## config.mk

```make
export PLATFORM = asap7
export DESIGN_NAME = alu_issue_ctrl
export DESIGN_NICKNAME = d
export VERILOG_FILES = /design/src/rtl/alu_issue_ctrl.sv
export SDC_FILE = /design/constraint.sdc
export NUM_CORES = 1
export LEC_CHECK = 0
export BUFFER_PORTS_ARGS = -buffer_cell BUFx3_ASAP7_75t_R
export CAP_MARGIN = 20
export CORE_MARGIN = 2
export CORE_UTILIZATION = 51
export CORNER = TC
export CTS_CLUSTER_SIZE = 8
export DETAILED_ROUTE_END_ITERATION = 16
export PLACE_DENSITY = 0.82
export SLEW_MARGIN = 20
export SYNTH_ARGS = -nofsm -noshare
export SYNTH_HDL_FRONTEND = slang
export SYNTH_SLANG_ARGS = --single-unit
```

## constraint.sdc

```tcl
# times in ps, capacitances in fF
create_clock -name clk -period 410 [get_ports clk]
set_input_delay 61.5 -clock clk [delete_from_list [all_inputs] [get_ports clk]]
set_output_delay 61.5 -clock clk [all_outputs]
set_load 1 [all_outputs]
```

## src/rtl/alu_issue_ctrl.sv

```systemverilog
// Single-issue sequencer for the shared ALU: condition check, ALU_LAT-cycle drive, result/flag capture.
// Optional macro ALU_ISSUE_B2B_EN lets a new request be accepted on the response handshake edge.
module alu_cond_eval (
  input  logic [3:0] cond,
  input  logic [3:0] nzcv,
  output logic       pass
);
  logic n, z, c, v;
  assign {n, z, c, v} = nzcv;

  always_comb begin
    pass = 1'b1;
    case (cond)
      4'h0: pass = z;
      4'h1: pass = !z;
      4'h2: pass = c;
      4'h3: pass = !c;
      4'h4: pass = n;
      4'h5: pass = !n;
      4'h6: pass = v;
      4'h7: pass = !v;
      4'h8: pass = c && !z;
      4'h9: pass = !c || z;
      4'hA: pass = (n == v);
      4'hB: pass = (n != v);
      4'hC: pass = !z && (n == v);
      4'hD: pass = z || (n != v);
      default: pass = 1'b1;
    endcase
  end
endmodule

module alu_issue_ctrl #(
  parameter int DATA_W  = 32,
  parameter int CTL_W   = 11,
  parameter int ALU_LAT = 1
) (
  input  logic              clk,
  input  logic              reset_n,
  input  logic              req_valid,
  output logic              req_ready,
  input  logic [CTL_W-1:0]  req_ctl,
  input  logic [3:0]        req_cond,
  input  logic              req_setf,
  input  logic [DATA_W-1:0] req_a,
  input  logic [DATA_W-1:0] req_b,
  output logic [CTL_W-1:0]  alu_ctl,
  output logic [DATA_W-1:0] alu_a,
  output logic [DATA_W-1:0] alu_b,
  input  logic [DATA_W-1:0] alu_result,
  input  logic [3:0]        alu_nzcv,
  output logic              rsp_valid,
  input  logic              rsp_ready,
  output logic [DATA_W-1:0] rsp_data,
  output logic              rsp_exec,
  output logic [3:0]        cpsr_nzcv
);
  // ALU_LAT is capped at 4, so a 2-bit down-counter covers every legal setting
  localparam int CNT_W = 2;
  localparam logic [CNT_W-1:0] CNT_INIT = CNT_W'(ALU_LAT - 1);

  if (ALU_LAT < 1 || ALU_LAT > 4) begin : g_bad_lat
    $error("alu_issue_ctrl: ALU_LAT must be in 1..4");
  end

  typedef enum logic [1:0] {IDLE, EXEC, RESP} state_t;

  state_t              state_q, state_d;
  logic [CNT_W-1:0]    cnt_q, cnt_d;
  logic [CTL_W-1:0]    ctl_q, ctl_d;
  logic [DATA_W-1:0]   a_q, a_d, b_q, b_d;
  logic                setf_q, setf_d;
  logic [DATA_W-1:0]   rsp_data_d;
  logic                rsp_exec_d;
  logic [3:0]          cpsr_d;
  logic                cond_pass;
  logic                accept;
  logic                commit;
  logic                logical_op;

  alu_cond_eval u_cond (
    .cond (req_cond),
    .nzcv (cpsr_nzcv),
    .pass (cond_pass)
  );

  // Compare-type ops always write flags; logical ops leave C and V untouched
  assign commit = setf_q || (ctl_q == CTL_W'(8)) || (ctl_q == CTL_W'(9)) || (ctl_q == CTL_W'(10));
  assign logical_op = (ctl_q == CTL_W'(3)) || (ctl_q == CTL_W'(4)) || (ctl_q == CTL_W'(5)) ||
                      (ctl_q == CTL_W'(9)) || (ctl_q == CTL_W'(10)) || (ctl_q == CTL_W'(11));

  always_comb begin
    state_d    = state_q;
    cnt_d      = cnt_q;
    ctl_d      = ctl_q;
    a_d        = a_q;
    b_d        = b_q;
    setf_d     = setf_q;
    rsp_data_d = rsp_data;
    rsp_exec_d = rsp_exec;
    cpsr_d     = cpsr_nzcv;
    req_ready  = 1'b0;
    rsp_valid  = 1'b0;
    alu_ctl    = '0;
    alu_a      = '0;
    alu_b      = '0;
    accept     = 1'b0;

    case (state_q)
      IDLE: req_ready = 1'b1;
      EXEC: begin
        alu_ctl = ctl_q;
        alu_a   = a_q;
        alu_b   = b_q;
        if (cnt_q == '0) begin
          rsp_data_d = alu_result;
          rsp_exec_d = 1'b1;
          state_d    = RESP;
          if (commit) begin
            cpsr_d = logical_op ? {alu_nzcv[3:2], cpsr_nzcv[1:0]} : alu_nzcv;
          end
        end else begin
          cnt_d = cnt_q - CNT_W'(1);
        end
      end
      RESP: begin
        rsp_valid = 1'b1;
`ifdef ALU_ISSUE_B2B_EN
        req_ready = rsp_ready;
`endif
        if (rsp_ready) state_d = IDLE;
      end
      default: state_d = IDLE;
    endcase

    accept = req_valid && req_ready;
    if (accept) begin
      ctl_d  = req_ctl;
      a_d    = req_a;
      b_d    = req_b;
      setf_d = req_setf;
      if (cond_pass) begin
        state_d = EXEC;
        cnt_d   = CNT_INIT;
      end else begin
        // Squashed ops skip the ALU entirely and report a zero result
        state_d    = RESP;
        rsp_data_d = '0;
        rsp_exec_d = 1'b0;
      end
    end
  end

  always_ff @(posedge clk or negedge reset_n) begin
    if (!reset_n) begin
      state_q   <= IDLE;
      cnt_q     <= '0;
      ctl_q     <= '0;
      a_q       <= '0;
      b_q       <= '0;
      setf_q    <= 1'b0;
      rsp_data  <= '0;
      rsp_exec  <= 1'b0;
      cpsr_nzcv <= '0;
    end else begin
      state_q   <= state_d;
      cnt_q     <= cnt_d;
      ctl_q     <= ctl_d;
      a_q       <= a_d;
      b_q       <= b_d;
      setf_q    <= setf_d;
      rsp_data  <= rsp_data_d;
      rsp_exec  <= rsp_exec_d;
      cpsr_nzcv <= cpsr_d;
    end
  end
endmodule

```

## asap7_excerpts/config.mk

```make
# Some lines of asap7/config.mk
# The design's config.mk overrides what is set with ?=.
export DONT_USE_CELLS          = *x1p*_ASAP7* *xp*_ASAP7*
export DONT_USE_CELLS          += SDF* ICG*
export MIN_ROUTING_LAYER       ?= M2
export MIN_CLK_ROUTING_LAYER   ?= M4
export MAX_ROUTING_LAYER       ?= M7
```

## asap7_excerpts/tech.lef

```lef
# Some lines of asap7/lef/asap7_tech_1x_201209.lef
LAYER M2
  TYPE ROUTING ;
  DIRECTION HORIZONTAL ;
  WIDTH 0.018 ;
  PITCH 0.045 0.036 ;
END M2
LAYER M3
  TYPE ROUTING ;
  DIRECTION VERTICAL ;
  PITCH 0.036 ;
  WIDTH 0.018 ;
END M3
LAYER M4
  TYPE ROUTING ;
  DIRECTION HORIZONTAL ;
  PITCH 0.048 ;
  WIDTH 0.024 ;
END M4
LAYER M5
  TYPE ROUTING ;
  DIRECTION VERTICAL ;
  PITCH 0.048 ;
  WIDTH 0.024 ;
END M5
LAYER M6
  TYPE ROUTING ;
  DIRECTION HORIZONTAL ;
  PITCH 0.064 ;
  WIDTH 0.032 ;
END M6
LAYER M7
  TYPE ROUTING ;
  DIRECTION VERTICAL ;
  PITCH 0.064 ;
  WIDTH 0.032 ;
  TYPE ROUTING ;
  DIRECTION VERTICAL ;
END M7
# Some lines of asap7/lef/asap7sc7p5t_28_R_1x_220121a.lef
SITE asap7sc7p5t
  CLASS CORE ;
  SIZE 0.054 BY 0.270 ;
END asap7sc7p5t
```

## asap7_excerpts/setRC.tcl

```tcl
# Some lines of asap7/setRC.tcl
# kohm/um and fF/um, for estimates until the routed wires are extracted.
set_layer_rc -layer M2 -resistance 4.62311E-02 -capacitance 1.84542E-01
set_layer_rc -layer M3 -resistance 3.63251E-02 -capacitance 1.53955E-01
set_layer_rc -layer M4 -resistance 2.03083E-02 -capacitance 1.89434E-01
set_layer_rc -layer M5 -resistance 1.93005E-02 -capacitance 1.71593E-01
set_layer_rc -layer M6 -resistance 1.18619E-02 -capacitance 1.76146E-01
set_layer_rc -layer M7 -resistance 1.25311E-02 -capacitance 1.47030E-01
set_wire_rc -signal -resistance 3.23151E-02 -capacitance 1.73323E-01
set_wire_rc -clock -resistance 5.13971E-02 -capacitance 1.44549E-01
```

## asap7_excerpts/cells.lib

```liberty
/* An excerpt, not the whole library; the values are those that the flow read. It holds, for a
   selection of cell families, the type with the most instances after synthesis of run 1. Some cells
   of the worst setup path after synthesis of run 1 are included. Delay tables are given for some
   arcs of that path, cut to the rows and columns near its slews and loads. Where several tables fit
   an arc's edges, the slowest sets its delay; tables that set no delay on this path are left out.
   Units and nominal conditions, the same in each file, are given once. Everything else is left out.
   */
/* asap7/lib/NLDM/asap7sc7p5t_AO_RVT_TT_nldm_211120.lib.gz */
library (asap7sc7p5t_AO_RVT_TT_nldm_211120) {
  delay_model : table_lookup;
  capacitive_load_unit (1,ff);
  leakage_power_unit : "1pW";
  time_unit : "1ps";
  voltage_unit : "1V";
  input_threshold_pct_fall : 50;
  input_threshold_pct_rise : 50;
  nom_temperature : 25;
  nom_voltage : 0.7;
  output_threshold_pct_fall : 50;
  output_threshold_pct_rise : 50;
  slew_lower_threshold_pct_fall : 10;
  slew_lower_threshold_pct_rise : 10;
  slew_upper_threshold_pct_fall : 90;
  slew_upper_threshold_pct_rise : 90;
  operating_conditions (PVT_0P7V_25C) {
    process : 1;
    temperature : 25;
    voltage : 0.7;
  }
  lu_table_template (delay_template_7x7_x1) {
    variable_1 : input_net_transition;
    variable_2 : total_output_net_capacitance;
  }
  cell (AO21x1_ASAP7_75t_R) {
    area : 0.08748;
    leakage_power () {
      value : 121.333;
    }
    pin (Y) {
      direction : output;
      function : "(A1 * A2) + (B)";
      max_capacitance : 46.08;
    }
    pin (A1) {
      direction : input;
      capacitance : 0.556025;
    }
    pin (A2) {
      direction : input;
      capacitance : 0.57002;
    }
    pin (B) {
      direction : input;
      capacitance : 0.570737;
    }
  }
  cell (AO221x1_ASAP7_75t_R) {
    area : 0.1458;
    pin (Y) {
      direction : output;
      function : "(A1 * A2) + (B1 * B2) + (C)";
      max_capacitance : 46.08;
      timing () {
        related_pin : "C";
        timing_sense : positive_unate;
        timing_type : combinational;
        when : "(A1 * !A2 * B1 * !B2)";
        cell_fall (delay_template_7x7_x1) {
          index_1 ("10, 20");
          index_2 ("0.72, 1.44, 2.88");
          values ( \
            "30.5744, 34.1732, 40.1273", \
            "33.0316, 36.6469, 42.5917" \
          );
        }
      }
    }
    pin (A1) {
      direction : input;
      capacitance : 0.47191;
    }
    pin (A2) {
      direction : input;
      capacitance : 0.437606;
    }
    pin (B1) {
      direction : input;
      capacitance : 0.517836;
    }
    pin (B2) {
      direction : input;
      capacitance : 0.484954;
    }
    pin (C) {
      direction : input;
      capacitance : 0.481658;
    }
  }
}
/* asap7/lib/NLDM/asap7sc7p5t_INVBUF_RVT_TT_nldm_220122.lib.gz */
library (asap7sc7p5t_INVBUF_RVT_TT_nldm_211120) {
  lu_table_template (delay_template_7x7_x1) {
    variable_1 : input_net_transition;
    variable_2 : total_output_net_capacitance;
  }
  cell (BUFx6f_ASAP7_75t_R) {
    area : 0.1458;
    pin (Y) {
      direction : output;
      function : "A";
      max_capacitance : 184.32;
      timing () {
        related_pin : "A";
        timing_sense : positive_unate;
        timing_type : combinational;
        cell_fall (delay_template_7x7_x1) {
          index_1 ("10, 20, 40");
          index_2 ("2.88, 5.76, 11.52");
          values ( \
            "17.6858, 19.9362, 23.7036", \
            "21.2604, 23.4789, 27.2467", \
            "27.2737, 29.6023, 33.501" \
          );
        }
      }
    }
    pin (A) {
      direction : input;
      capacitance : 1.20287;
    }
  }
  cell (INVx1_ASAP7_75t_R) {
    area : 0.04374;
    leakage_power () {
      value : 51.1588;
    }
    pin (Y) {
      direction : output;
      function : "!A";
      max_capacitance : 46.08;
    }
    pin (A) {
      direction : input;
      capacitance : 0.619928;
    }
  }
}
/* asap7/lib/NLDM/asap7sc7p5t_OA_RVT_TT_nldm_211120.lib.gz */
library (asap7sc7p5t_OA_RVT_TT_nldm_211120) {
  lu_table_template (delay_template_7x7_x1) {
    variable_1 : input_net_transition;
    variable_2 : total_output_net_capacitance;
  }
  cell (OA211x2_ASAP7_75t_R) {
    area : 0.11664;
    leakage_power () {
      value : 158.446;
    }
    pin (Y) {
      direction : output;
      function : "(A1 * B * C) + (A2 * B * C)";
      max_capacitance : 92.16;
      timing () {
        related_pin : "C";
        timing_sense : positive_unate;
        timing_type : combinational;
        when : "(A1 * A2 * B)";
        cell_fall (delay_template_7x7_x1) {
          index_1 ("10, 20");
          index_2 ("1.44, 2.88");
          values ( \
            "38.6479, 42.7264", \
            "42.104, 46.1781" \
          );
        }
      }
    }
    pin (A1) {
      direction : input;
      capacitance : 0.488092;
    }
    pin (A2) {
      direction : input;
      capacitance : 0.516908;
    }
    pin (B) {
      direction : input;
      capacitance : 0.393812;
    }
    pin (C) {
      direction : input;
      capacitance : 0.404454;
    }
  }
}
/* asap7/lib/NLDM/asap7sc7p5t_SEQ_RVT_TT_nldm_220123.lib */
library (asap7sc7p5t_SEQ_RVT_TT_nldm_220123) {
  lu_table_template (delay_template_7x7) {
    variable_1 : input_net_transition;
    variable_2 : total_output_net_capacitance;
  }
  cell (DFFASRHQNx1_ASAP7_75t_R) {
    area : 0.37908;
    leakage_power () {
      value : 288.555;
    }
    pin (QN) {
      direction : output;
      function : "IQN";
      max_capacitance : 46.08;
      timing () {
        related_pin : "CLK";
        timing_sense : non_unate;
        timing_type : rising_edge;
        cell_fall (delay_template_7x7) {
          index_1 ("5, 10");
          index_2 ("2.88, 5.76");
          values ( \
            "67.2161, 80.6453", \
            "68.9454, 82.3745" \
          );
        }
      }
    }
    pin (CLK) {
      direction : input;
      capacitance : 0.462899;
    }
    pin (D) {
      direction : input;
      capacitance : 0.561679;
    }
    pin (RESETN) {
      direction : input;
      capacitance : 0.73979;
    }
    pin (SETN) {
      direction : input;
      capacitance : 1.07945;
    }
    ff (IQN,IQNN) {
      clear : "!SETN";
      clocked_on : "CLK";
      next_state : "!D";
      preset : "!RESETN";
    }
  }
}
/* asap7/lib/NLDM/asap7sc7p5t_SIMPLE_RVT_TT_nldm_211120.lib.gz */
library (asap7sc7p5t_SIMPLE_RVT_TT_nldm_211120) {
  lu_table_template (delay_template_7x7_x1) {
    variable_1 : input_net_transition;
    variable_2 : total_output_net_capacitance;
  }
  cell (NOR2x1_ASAP7_75t_R) {
    area : 0.08748;
    leakage_power () {
      value : 82.0628;
    }
    pin (Y) {
      direction : output;
      function : "(!A * !B)";
      max_capacitance : 46.08;
    }
    pin (A) {
      direction : input;
      capacitance : 1.00136;
    }
    pin (B) {
      direction : input;
      capacitance : 1.01718;
    }
  }
  cell (OR3x2_ASAP7_75t_R) {
    area : 0.10206;
    pin (Y) {
      direction : output;
      function : "(A) + (B) + (C)";
      max_capacitance : 92.16;
      timing () {
        related_pin : "C";
        timing_sense : positive_unate;
        timing_type : combinational;
        cell_fall (delay_template_7x7_x1) {
          index_1 ("5, 10, 20, 40");
          index_2 ("1.44, 2.88, 5.76");
          values ( \
            "35.0402, 39.1877, 45.799", \
            "36.1763, 40.3225, 46.9183", \
            "38.1917, 42.3487, 48.9779", \
            "42.0813, 46.2295, 52.843" \
          );
        }
      }
    }
    pin (A) {
      direction : input;
      capacitance : 0.59146;
    }
    pin (B) {
      direction : input;
      capacitance : 0.551112;
    }
    pin (C) {
      direction : input;
      capacitance : 0.58047;
    }
  }
  cell (XOR2x2_ASAP7_75t_R) {
    area : 0.16038;
    pin (Y) {
      direction : output;
      function : "(A * !B) + (!A * B)";
      max_capacitance : 92.16;
      timing () {
        related_pin : "B";
        timing_sense : positive_unate;
        timing_type : combinational;
        when : "!A";
        cell_fall (delay_template_7x7_x1) {
          index_1 ("20, 40, 80");
          index_2 ("1.44, 2.88");
          values ( \
            "30.3008, 33.9203", \
            "35.2004, 38.8317", \
            "42.8682, 46.6986" \
          );
        }
      }
    }
    pin (A) {
      direction : input;
      capacitance : 0.920837;
    }
    pin (B) {
      direction : input;
      capacitance : 0.972031;
    }
  }
}
```

* Use of the excerpt's cells after synthesis of run 1 *
instances and area
  cell              number  area of all instances (µm²)
  NOR2x1            148     12.947
  DFFASRHQNx1       117     44.352
  AO21x1            79      6.911
  INVx1             45      1.968
  OA211x2           34      3.966
  BUFx6f            3       0.437
  XOR2x2            1       0.160
  AO221x1           1       0.146
  OR3x2             1       0.102
  other types (18)  117     10.498
  total             546     81.488

* Slew, load and delay along the worst setup path after synthesis of run 1 *
Ideal clock, no wire load.

start of the path
  path type = reg-to-reg
  launch clock arrival = 0.0 ps

arc by arc
  cell         timing arc  transitions  input slew (ps)  fanout  load (fF)  arc delay (ps)  output arrival (ps)
  DFFASRHQNx1  CLK->QN     rise->fall   0.0              4       3.62       68.9            68.9
  XNOR2x1      B->Y        fall->fall   42.8             2       1.93       33.1            102.0
  XOR2x2       B->Y        fall->fall   23.1             1       0.52       28.7            130.7
  OA211x2      A2->Y       fall->fall   8.9              1       0.48       30.0            160.7
  AO221x1      C->Y        fall->fall   12.3             2       1.17       33.4            194.0
  OR3x2        C->Y        fall->fall   15.2             7       5.19       46.7            240.7
  BUFx6f       A->Y        fall->fall   27.4             10      5.03       25.2            265.9
  OA211x2      C->Y        fall->fall   10.9             1       0.56       36.5            302.4

end of the path
  data arrival time = 302.4 ps
  data required time = 401.5 ps
  slack = 99.1 ps

==> flow_metrics.env, run 1 <==
export IMPL_buffer_ports_inserted=233
export IMPL_postPlaceCellArea_um2=108
export IMPL_worstSkewPairLatency_ps=82
export IMPL_antennaDiodeCount=0
export IMPL_cts_tree="done"
export IMPL_dr_total_vias=6841
export IMPL_worst_setup_path_end_kind="primary output"
export IMPL_fraction_of_the_yosys_area_taken_by_sequential_cells=0.544
export IMPL_totalWireLength_um=2330
export IMPL_largest_family_of_logic_cells_by_synthesized_area="simple AND/OR/NAND/NOR gates"
export IMPL_path_clk_slew_ps=14
export IMPL_cp_required_ps=349
export IMPL_power_density_mw_per_mm2=14500
export IMPL_starting_density=0.521
export IMPL_drt_first_pass_iters=4
export IMPL_m2_length_um=700
export IMPL_syn_area_per_cell_um2=0.149
export IMPL_hold_path_class="input port to asynchronous set/reset pin"
export IMPL_post_place_ws_ps=60.6
export IMPL_post_dp_hpwl_um=1710
export IMPL_leakagePower_nw=92.0
export IMPL_final_max_slew_viol_count=0
export IMPL_detail_route_iter0_violations=155
export IMPL_timing_setup_tns_ps=0
export IMPL_grt_pass1_wl_um=3540
export IMPL_synthAdderAreaFrac=0.00161
export IMPL_std_cell_rows=46
export IMPL_track_usage=0.100
export IMPL_synthXorXnorAreaFrac=0.00805
export IMPL_area_growth_synth_to_final_pct=46.0
export IMPL_yosysWarningCount=1
export IMPL_startpoint_type="flip-flop"
export IMPL_num_io_pins=234
export IMPL_layout_min_cycle_time_ps=393
export IMPL_run_status="completed"
export IMPL_drt_vias_per_instance=6.40
export IMPL_n_fill_cell=717
export IMPL_route_detailed_wl_per_inst_um=2.17
export IMPL_fraction_of_layout_instances_using_a_drive_strength_above_1=0.431
export IMPL_final_design_utilization=0.761
export IMPL_grt_overflow=0
export IMPL_timing_clock_skew_ps=4.82
export IMPL_finalCritPeriodShare=0.958
export IMPL_timing_fmax_mhz=2550
export IMPL_htreeDepth=4
export IMPL_m4RoutedLength_um=318
export IMPL_cts_root_buffer="BUFx4_ASAP7_75t_R"
export IMPL_maxSlewHeadroom=0.393
export IMPL_post_layout_total_power_mw=1.73
export IMPL_share_of_the_synthesized_area_in_compound_gates_ao_oa_aoi_oai=0.154
export IMPL_timing_setup_critical_path_class="flip-flop to primary output"
export IMPL_fin_area_um2=119
export IMPL_grt_pass1_vias=6555
export IMPL_hold_violations=0
export IMPL_placed_cells=959
export IMPL_die_w_um=16.6
export IMPL_timing_final_ws_setup_ps=17.2
export IMPL_worst_path_max_fanout=67
export IMPL_synth_simple_gate_area_share=0.231
export IMPL_design_core_area_um2=156
export IMPL_syn_cell_area_um2=81.5
export IMPL_cts_path_max_buffers=2
export IMPL_gp_congestion=0.610
export IMPL_drt_drc_violations_left=0
export IMPL_chipHeight_um=16.6
export IMPL_netlist_cell_type_count=27
export IMPL_largest_net_degree_at_the_start_of_global_routing=69
export IMPL_holdWs_ps=7.54
export IMPL_worst_endpoint_arrival_ps=331
export IMPL_dieArea_um2=277
export IMPL_detail_route_antenna_nets=0
export IMPL_finalSetupViolations=0
export IMPL_clock_buffer_count_from_cts=17
export IMPL_postSynthRegisterBits=117
export IMPL_max_cap_viols=0
export IMPL_finalNonFillerCells=1069
export IMPL_finish_net_count=1086
export IMPL_route_m3_wl_um=1130
export IMPL_max_vdd_ir_drop_uv=4500
export IMPL_synthesized_netlist_cell_count=546
export IMPL_cts_num_sinks=117
export IMPL_worst_slew_pin_transition_ps=194
[what timing repair did]
| item | 4_1_cts | 5_1_grt |
|---|---|---|
| setup buffers | 0 | 1 |
| setup endpoints to repair | 0 | 59 |
| hold buffers | 73 | 6 |
| endpoints found under the hold margin | 73 | 6 |
| resized for setup | 0 | 7 |
[kinds of logic (layout without fill, tap and decap cells)]
group,Yosys count,count (layout)
fa+ha+maj,1,1
compound gates,128,128
other cells,1,117
xor+xnor,4,4
buf+inv,82,397
flops,117,117
simple gates,213,213
[power breakdown]
group          total (mW)  internal, mW  switching [mW]
sequential          0.677         0.548           0.128
clock               0.365         0.234           0.131
combinational       0.689         0.371           0.318
total                1.73          1.15           0.577
[sequential cells by signal, indices dropped and copies added (netlist names)]
name and count:
a_q 32, b_q 32, cnt_q 2, cpsr_nzcv 4
ctl_q 11, rsp_data 32, rsp_exec 1, setf_q 1
state_q 2
[cells in the final DEF, fill, tap and decap left out, drive strengths merged, types with 2 or more instances in the layout]
cell,instances
OA211,34
OA21,10
AND2,9
BUF,350
AO21,79
DFFASRHQN,117
XNOR2,3
NAND2,9
INV,47
AND3,5
OR2,6
AOI21,2
AND4,2
TIEHI,117
OR3,31
NOR2,148
[routing by layer]
metal  GRT usage  part of all wire
M7             0                 0
M6             0                 0
M5        0.0565             0.077
M4        0.0544              0.14
M3         0.200              0.48
M2         0.185              0.30
[final timing paths]
path | to | slack, ps | cells after the start | startpoint
min | a_q[3] | 8 | 2 | reset_n
max | alu_b[9] | 17 | 5 | state_q[0]
max reg2reg | rsp_data[3] | 51 | 6 | cpsr_nzcv[0]
min reg2reg | cnt_q[1] | 66 | 1 | cnt_q[1]
min in group clk | rsp_data[3] | 10 | 2 | alu_result[3]
max in group asynchronous | b_q[21] | 277 | 3 | reset_n
[cells in the mapped netlist]
master                     n  area share
AOI21x1_ASAP7_75t_R        2      0.0029
TIEHIx1_ASAP7_75t_R        1     0.00054
MAJx2_ASAP7_75t_R          1      0.0016
DFFASRHQNx1_ASAP7_75t_R  117        0.54
AND2x2_ASAP7_75t_R         9      0.0097
XNOR2x1_ASAP7_75t_R        1      0.0021
NAND3x1_ASAP7_75t_R        1      0.0020
BUFx6f_ASAP7_75t_R         3      0.0054
AND3x1_ASAP7_75t_R         5      0.0054
BUFx2_ASAP7_75t_R         34       0.030
AO221x1_ASAP7_75t_R        1      0.0018
OR3x2_ASAP7_75t_R          1      0.0013
AND5x1_ASAP7_75t_R         1      0.0014
OA211x2_ASAP7_75t_R       34       0.049
OR2x2_ASAP7_75t_R          6      0.0064
NAND2x1_ASAP7_75t_R        9      0.0097
AO21x1_ASAP7_75t_R        79       0.085
OAI21x1_ASAP7_75t_R        1      0.0014
OA21x2_ASAP7_75t_R        10       0.013
AOI211x1_ASAP7_75t_R       1      0.0021
XOR2x2_ASAP7_75t_R         1      0.0020
NOR2x1_ASAP7_75t_R       148        0.16
INVx1_ASAP7_75t_R         45       0.024
OR3x1_ASAP7_75t_R         30       0.032
AND4x1_ASAP7_75t_R         2      0.0025
NOR3x1_ASAP7_75t_R         1      0.0020
XNOR2x2_ASAP7_75t_R        2      0.0039
[worst max-delay path, stage by stage (launching register included)]
cell	delay, ps
DFFASRHQNx1_ASAP7_75t_R	66
INVx2_ASAP7_75t_R	23
NAND2x1_ASAP7_75t_R	21
BUFx10_ASAP7_75t_R	40
NOR2x1_ASAP7_75t_R	30
BUFx3_ASAP7_75t_R	26
[final cells by class]
cell class                 instances  area [um2]  share of cell area
timing repair buffer             322        27.4               0.231
sequential                       117        44.4               0.373
tie                              117        5.12              0.0430
clock buffer                      28        4.81              0.0404
clock inverter                     2       0.160             0.00135
tap                               92        2.68              0.0225
inverter                          45        1.98              0.0167
multi-input combinational        346        32.4               0.273
Power figures use the tool's default switching activity.
==> run 2, diff against run 1 <==
--- a/config.mk
+++ b/config.mk
@@ -7,12 +7,13 @@
 export LEC_CHECK = 0
 export BUFFER_PORTS_ARGS = -buffer_cell BUFx3_ASAP7_75t_R
 export CAP_MARGIN = 20
-export CORE_MARGIN = 2
+export CORE_MARGIN = 3
 export CORE_UTILIZATION = 51
 export CORNER = TC
 export CTS_CLUSTER_SIZE = 8
 export DETAILED_ROUTE_END_ITERATION = 16
 export PLACE_DENSITY = 0.82
+export RECOVER_POWER = 50
 export SLEW_MARGIN = 20
 export SYNTH_ARGS = -nofsm -noshare
 export SYNTH_HDL_FRONTEND = slang
==> run 2 against run 1 <==
Net effect: largest power group unchanged; flip-flop and latch count stayed put; sequential power hardly changed; core utilization is 1.4 points higher; via count is 0.44% lower; routed wire length is 9.0% higher.
==> flow_metrics.env, run 2 (synthesized netlist as in run 1, its figures left out) <==
export IMPL_post_dp_hpwl_um=1940
export IMPL_timing_critical_path_buf_inv=2
export IMPL_drt_first_pass_iters=4
export IMPL_cp_cell_sequence="NAND2x1, BUFx10, NOR2x1, BUFx3"
export IMPL_finalCritPeriodShare=0.991
export IMPL_dr_total_vias=6811
export IMPL_startpoint_type="flip-flop"
export IMPL_busiest_layer="M3"
export IMPL_timing_clock_skew_ps=4.73
export IMPL_r2r_cells=6
export IMPL_run_status="completed"
export IMPL_reg_top3="a_q (32), b_q (32), rsp_data (32)"
export IMPL_grt_use_m3=0.158
export IMPL_critPathMaxStageDelay_ps=78
export IMPL_grt_use_m2=0.151
export IMPL_leakagePower_nw=90.5
export IMPL_worst_flop_to_flop_path_startpoint="cpsr_nzcv[0]"
export IMPL_design_core_area_um2=153
export IMPL_fraction_of_layout_instances_using_a_drive_strength_above_1=0.432
export IMPL_path_clk_slew_ps=14
export IMPL_cts_num_sinks=117
export IMPL_track_usage=0.0859
export IMPL_cts_tree="done"
export IMPL_clock_buffer_count_from_cts=17
export IMPL_die_w_um=18.6
export IMPL_gp_congestion=0.574
export IMPL_largest_net_degree_at_the_start_of_global_routing=72
export IMPL_timing_setup_tns_ps=0
export IMPL_antennaDiodeCount=0
export IMPL_hold_path_class="input port to flip-flop"
export IMPL_layout_min_cycle_time_ps=407
export IMPL_finalSetupViolations=0
export IMPL_hold_depth=2
export IMPL_chipHeight_um=18.6
export IMPL_drt_drc_violations_left=0
export IMPL_layout_cells_most_common="BUFx3_ASAP7_75t_R"
export IMPL_holdPathEnd="rsp_data[1]"
export IMPL_final_max_slew_viol_count=0
export IMPL_detail_route_iter0_violations=205
export IMPL_timing_setup_critical_path_class="flip-flop to primary output"
export IMPL_worst_path_max_fanout=71
export IMPL_area_growth_synth_to_final_pct=45.4
export IMPL_m4_usage=0.0650
export IMPL_timing_fmax_mhz=2460
export IMPL_worst_endpoint_arrival_ps=345
export IMPL_hold_violations=0
export IMPL_power_density_mw_per_mm2=14400
export IMPL_htreeDepth=4
export IMPL_maxSlewHeadroom=0.0439
export IMPL_grt_setup_unrepaired="no"
export IMPL_slowest_stage="DFFASRHQNx1_ASAP7_75t_R"
export IMPL_placed_cells=965
export IMPL_std_cell_rows=45
export IMPL_holdCritStartpoint="alu_result[1]"
export IMPL_finish_net_count=1094
export IMPL_timing_rr_end="rsp_data[25]"
export IMPL_buffer_ports_inserted=233
export IMPL_dieArea_um2=347
export IMPL_max_vdd_ir_drop_uv=4720
export IMPL_regToRegSetupSlack_ps=52
export IMPL_num_io_pins=234
export IMPL_detail_route_antenna_nets=0
export IMPL_cp_required_ps=349
export IMPL_cts_root_buffer="BUFx4_ASAP7_75t_R"
export IMPL_max_cap_viols=0
export IMPL_finalNonFillerCells=1076
export IMPL_grt_pass1_wl_um=3700
export IMPL_grt_overflow=0
export IMPL_drt_vias_per_instance=6.33
export IMPL_cts_path_max_buffers=2
export IMPL_worst_slew_pin_transition_ps=306
export IMPL_route_detailed_wl_per_inst_um=2.36
export IMPL_worstSkewPairLatency_ps=82
export IMPL_worst_setup_path_end_kind="primary output"
export IMPL_starting_density=0.533
export IMPL_path_delay_family="flip-flops"
export IMPL_postPlaceCellArea_um2=109
export IMPL_grt_pass1_vias=6583
export IMPL_totalWireLength_um=2540
export IMPL_layout_cells_most_common_list="201 x BUFx3_ASAP7_75t_R, 148 x NOR2x1_ASAP7_75t_R, 128 x BUFx2_ASAP7_75t_R"
export IMPL_fin_area_um2=118
-- run 2: changes by cell type in the layout (fill, tap and decap cells not counted), moves of 4 or more --
cell,change
BUFx2_ASAP7_75t_R,+44
NOR2x1_ASAP7_75t_R,+4
NOR2x2_ASAP7_75t_R,-4
BUFx3_ASAP7_75t_R,-38
-- run 2: timing repair --
action                                  4_1_cts  5_1_grt
endpoints found under the hold margin        75        4
gates resized for setup                       0        3
setup buffers                                 0        1
endpoints found under the setup margin        0       68
hold buffers                                 75        4
-- run 2: worst max path at each step --
stage | from | to | slack, ps | cells after the start
finish | state_q[1] | alu_b[12] | 3 | 4
global placement | cpsr_nzcv[0] | rsp_data[28] | 68 | 6
detailed placement | cpsr_nzcv[0] | rsp_data[5] | 64 | 6
floorplan | cpsr_nzcv[0] | rsp_data[23] | 99 | 7
CTS | state_q[1] | alu_a[12] | 3 | 4
global route | state_q[0] | alu_b[12] | 8 | 5
-- run 2: through the flow --
step            util  total power [mW]  setup WS [ps]  hold slack [ps]
6_report       0.775              1.71           3.49             9.66
5_1_grt        0.775              1.76           8.29             2.95
4_1_cts        0.777              1.73           3.13            0.328
3_5_place_dp   0.710              1.36           64.4             66.5
3_3_place_gp   0.710              1.35           67.5             63.6
2_1_floorplan      -              1.15           99.1             40.3
-- run 2: cell type report --
type,count,area [um2]
multi-input combinational,346,32.2
tie,117,5.12
sequential,117,44.4
tap,90,2.62
inverter,45,1.98
clock buffer,24,4.21
clock inverter,7,0.569
timing repair buffer,330,27.4
fill,725,34.4
-- run 2: per-layer routing --
metal / wire length (um) / up-vias
M7: 0 / -
M6: 0 / 0
M5: 246 / 0
M4: 416 / 146
M3: 1120 / 593
M2: 748 / 3558
M1: - / 2514
-- run 2: power breakdown --
part / internal [mW] / switching (mW) / total, mW
clock: 0.213 / 0.138 / 0.351
combinational: 0.364 / 0.317 / 0.681
sequential: 0.548 / 0.128 / 0.676
==> run 3, diff against run 2 <==
==> constraint.sdc (replaced) <==
# times in ps, capacitances in fF
create_clock -name clk -period 410 [get_ports clk]
set_input_delay 82 -clock clk [delete_from_list [all_inputs] [get_ports clk]]
set_output_delay 82 -clock clk [all_outputs]
set_load 1 [all_outputs]
==> run 3 against run 2 <==
Net effect: the flow now finishes with violations (max-slew violations); fmax shrank 0.69%; register-to-register slack better by 3 ps; clock skew hardly changed; setup slack got worse by 2.8 ps; clock-buffer cell count rose by 2; cell area shrank 4.3%; largest cell class unchanged.
==> flow_metrics.env, run 3 (synthesized netlist as in run 1, its figures left out) <==
export IMPL_drt_vias_per_instance=6.47
export IMPL_detail_route_antenna_nets=0
export IMPL_layout_cells_most_common_list="239 x BUFx3_ASAP7_75t_R, 147 x NOR2x1_ASAP7_75t_R, 117 x DFFASRHQNx1_ASAP7_75t_R, 117 x TIEHIx1_ASAP7_75t_R, 79 x AO21x1_ASAP7_75t_R"
export IMPL_drt_drc_violations_left=0
export IMPL_timing_fmax_mhz=2440
export IMPL_regToRegSetupSlack_ps=55
export IMPL_route_m3_wl_um=1010
export IMPL_cts_path_max_buffers=2
export IMPL_antennaDiodeCount=0
export IMPL_n_fill_cell=766
export IMPL_m4RoutedLength_um=452
export IMPL_cts_root_buffer="BUFx4_ASAP7_75t_R"
export IMPL_design_core_area_um2=153
export IMPL_worst_flop_to_flop_path_startpoint="cpsr_nzcv[0]"
export IMPL_timing_setup_critical_path_class="flip-flop to primary output"
export IMPL_buffer_ports_inserted=233
export IMPL_route_detailed_wl_per_inst_um=2.48
export IMPL_max_cap_viols=0
export IMPL_holdPathEnd="a_q[21]"
export IMPL_post_place_ws_ps=58.6
export IMPL_r2r_cells=6
export IMPL_final_design_utilization=0.742
export IMPL_cts_hold_buffers=0
export IMPL_m2_length_um=698
export IMPL_holdCritStartpoint="req_a[21]"
export IMPL_total_switching_power_uw=579
export IMPL_fraction_of_layout_instances_using_a_drive_strength_above_1=0.380
export IMPL_drt_first_pass_iters=4
export IMPL_power_density_mw_per_mm2=15300
export IMPL_worst_slew_pin_transition_ps=399
export IMPL_num_io_pins=234
export IMPL_pwr_share_seq=0.388
export IMPL_hold_depth=2
export IMPL_die_w_um=18.6
export IMPL_timing_clock_skew_ps=4.70
export IMPL_maxSlewHeadroom=-0.248
export IMPL_worst_path_max_fanout=50
export IMPL_finish_net_count=1009
export IMPL_finalNonFillerCells=991
export IMPL_hold_violations=0
export IMPL_layout_min_cycle_time_ps=409
export IMPL_htreeDepth=4
export IMPL_placed_cells=958
export IMPL_grt_overflow=0
export IMPL_area_growth_synth_to_final_pct=39.1
export IMPL_leakagePower_nw=87.2
export IMPL_hold_path_class="input port to flip-flop"
export IMPL_starting_density=0.533
export IMPL_run_status="complete, but fails checks"
export IMPL_post_layout_total_power_mw=1.74
export IMPL_path_clk_slew_ps=14
export IMPL_finalCritPeriodShare=0.998
export IMPL_netSwitchingFraction=0.333
export IMPL_power_internal_mw=1.16
export IMPL_fin_area_um2=113
export IMPL_grt_pass1_wl_um=3540
export IMPL_grt_setup_unrepaired="yes"
export IMPL_layout_cells_most_common="BUFx3_ASAP7_75t_R"
export IMPL_detail_route_iter0_violations=126
export IMPL_worst_endpoint_arrival_ps=327
export IMPL_violations="max-slew violations"
export IMPL_worstSkewPairLatency_ps=82
export IMPL_postPlaceCellArea_um2=108
export IMPL_timing_final_ws_setup_ps=0.667
export IMPL_dieArea_um2=347
export IMPL_dr_total_vias=6407
export IMPL_startpoint_type="flip-flop"
export IMPL_cts_num_sinks=117
export IMPL_clock_power_share=0.222
export IMPL_cts_tree="done"
export IMPL_chipHeight_um=18.6
export IMPL_std_cell_rows=45
export IMPL_holdWs_ps=18.1
export IMPL_timing_setup_tns_ps=0
export IMPL_p_comb_frac=0.390
export IMPL_max_vdd_ir_drop_uv=4230
export IMPL_gp_congestion=0.579
export IMPL_clock_buffer_count_from_cts=17
export IMPL_reg_top3="a_q (32), b_q (32), rsp_data (32)"
export IMPL_cp_required_ps=328
export IMPL_worst_setup_path_end_kind="primary output"
export IMPL_final_max_slew_viol_count=86
export IMPL_finalSetupViolations=0
export IMPL_grt_pass1_vias=6029
export IMPL_largest_net_degree_at_the_start_of_global_routing=86
export IMPL_totalWireLength_um=2460
export IMPL_track_usage=0.0832
export IMPL_timing_rr_end="rsp_data[30]"
export IMPL_post_dp_hpwl_um=1940
run 3: changes by cell type in the layout (fill, tap and decap cells not counted), sizes merged:
cell / change
INV: -2
BUF: -83
run 3: layer usage:
| layer | global-route usage | vias to the layer above | share of wire |
|---|---|---|---|
| M3 | 0.139 | 550 | 0.41 |
| M5 | 0.0639 | 0 | 0.12 |
| M4 | 0.0674 | 160 | 0.18 |
| M2 | 0.149 | 3354 | 0.28 |
| M1 | - | 2343 | - |
| M6 | 0 | 0 | 0 |
| M7 | 0 | - | 0 |
run 3: worst max-delay path, cell delays in order (launching register included):
cell and delay [ps]:
DFFASRHQNx1_ASAP7_75t_R 65, INVx2_ASAP7_75t_R 22, NAND2x1_ASAP7_75t_R 23, BUFx8_ASAP7_75t_R 39, NOR2x1_ASAP7_75t_R 27, BUFx3_ASAP7_75t_R 25
run 3: how the worst max path moves through the flow:
| stage | from | endpoint | slack [ps] | cells past startpoint |
|---|---|---|---|---|
| after floorplan | cpsr_nzcv[0] | rsp_data[23] | 99 | 7 |
| after global placement | req_cond[2] | rsp_data[24] | 63 | 7 |
| after detailed placement | req_cond[2] | rsp_data[30] | 59 | 7 |
| after CTS | state_q[1] | alu_a[25] | 2 | 4 |
| after global routing | state_q[0] | alu_ctl[9] | -5 | 5 |
| final | state_q[0] | alu_b[26] | 0.7 | 5 |
run 3: timing repair:
action	in CTS	in global routing
setup buffers	0	2
endpoints found under the setup margin	0	72
gates resized for setup	0	5
run 3: power groups by stage:
stage          clock network (mW)  registers [mW]  logic (mW)
2_1_floorplan                   0           0.662       0.485
3_3_place_gp                    0           0.676       0.660
3_5_place_dp                    0           0.679       0.672
4_1_cts                     0.387           0.674       0.675
5_1_grt                     0.400           0.682       0.714
6_report                    0.385           0.674       0.678
run 3: cell type report:
type	count	area (um2)	share of cell area
clock inverters	5	0.408	0.00360
well taps	90	2.62	0.0231
repair buffers	245	21.8	0.192
flip-flops and latches	117	44.4	0.391
multi-input cells	346	32.3	0.285
tie cells	117	5.12	0.0451
clock buffers	26	4.86	0.0428
inverters	45	1.98	0.0175
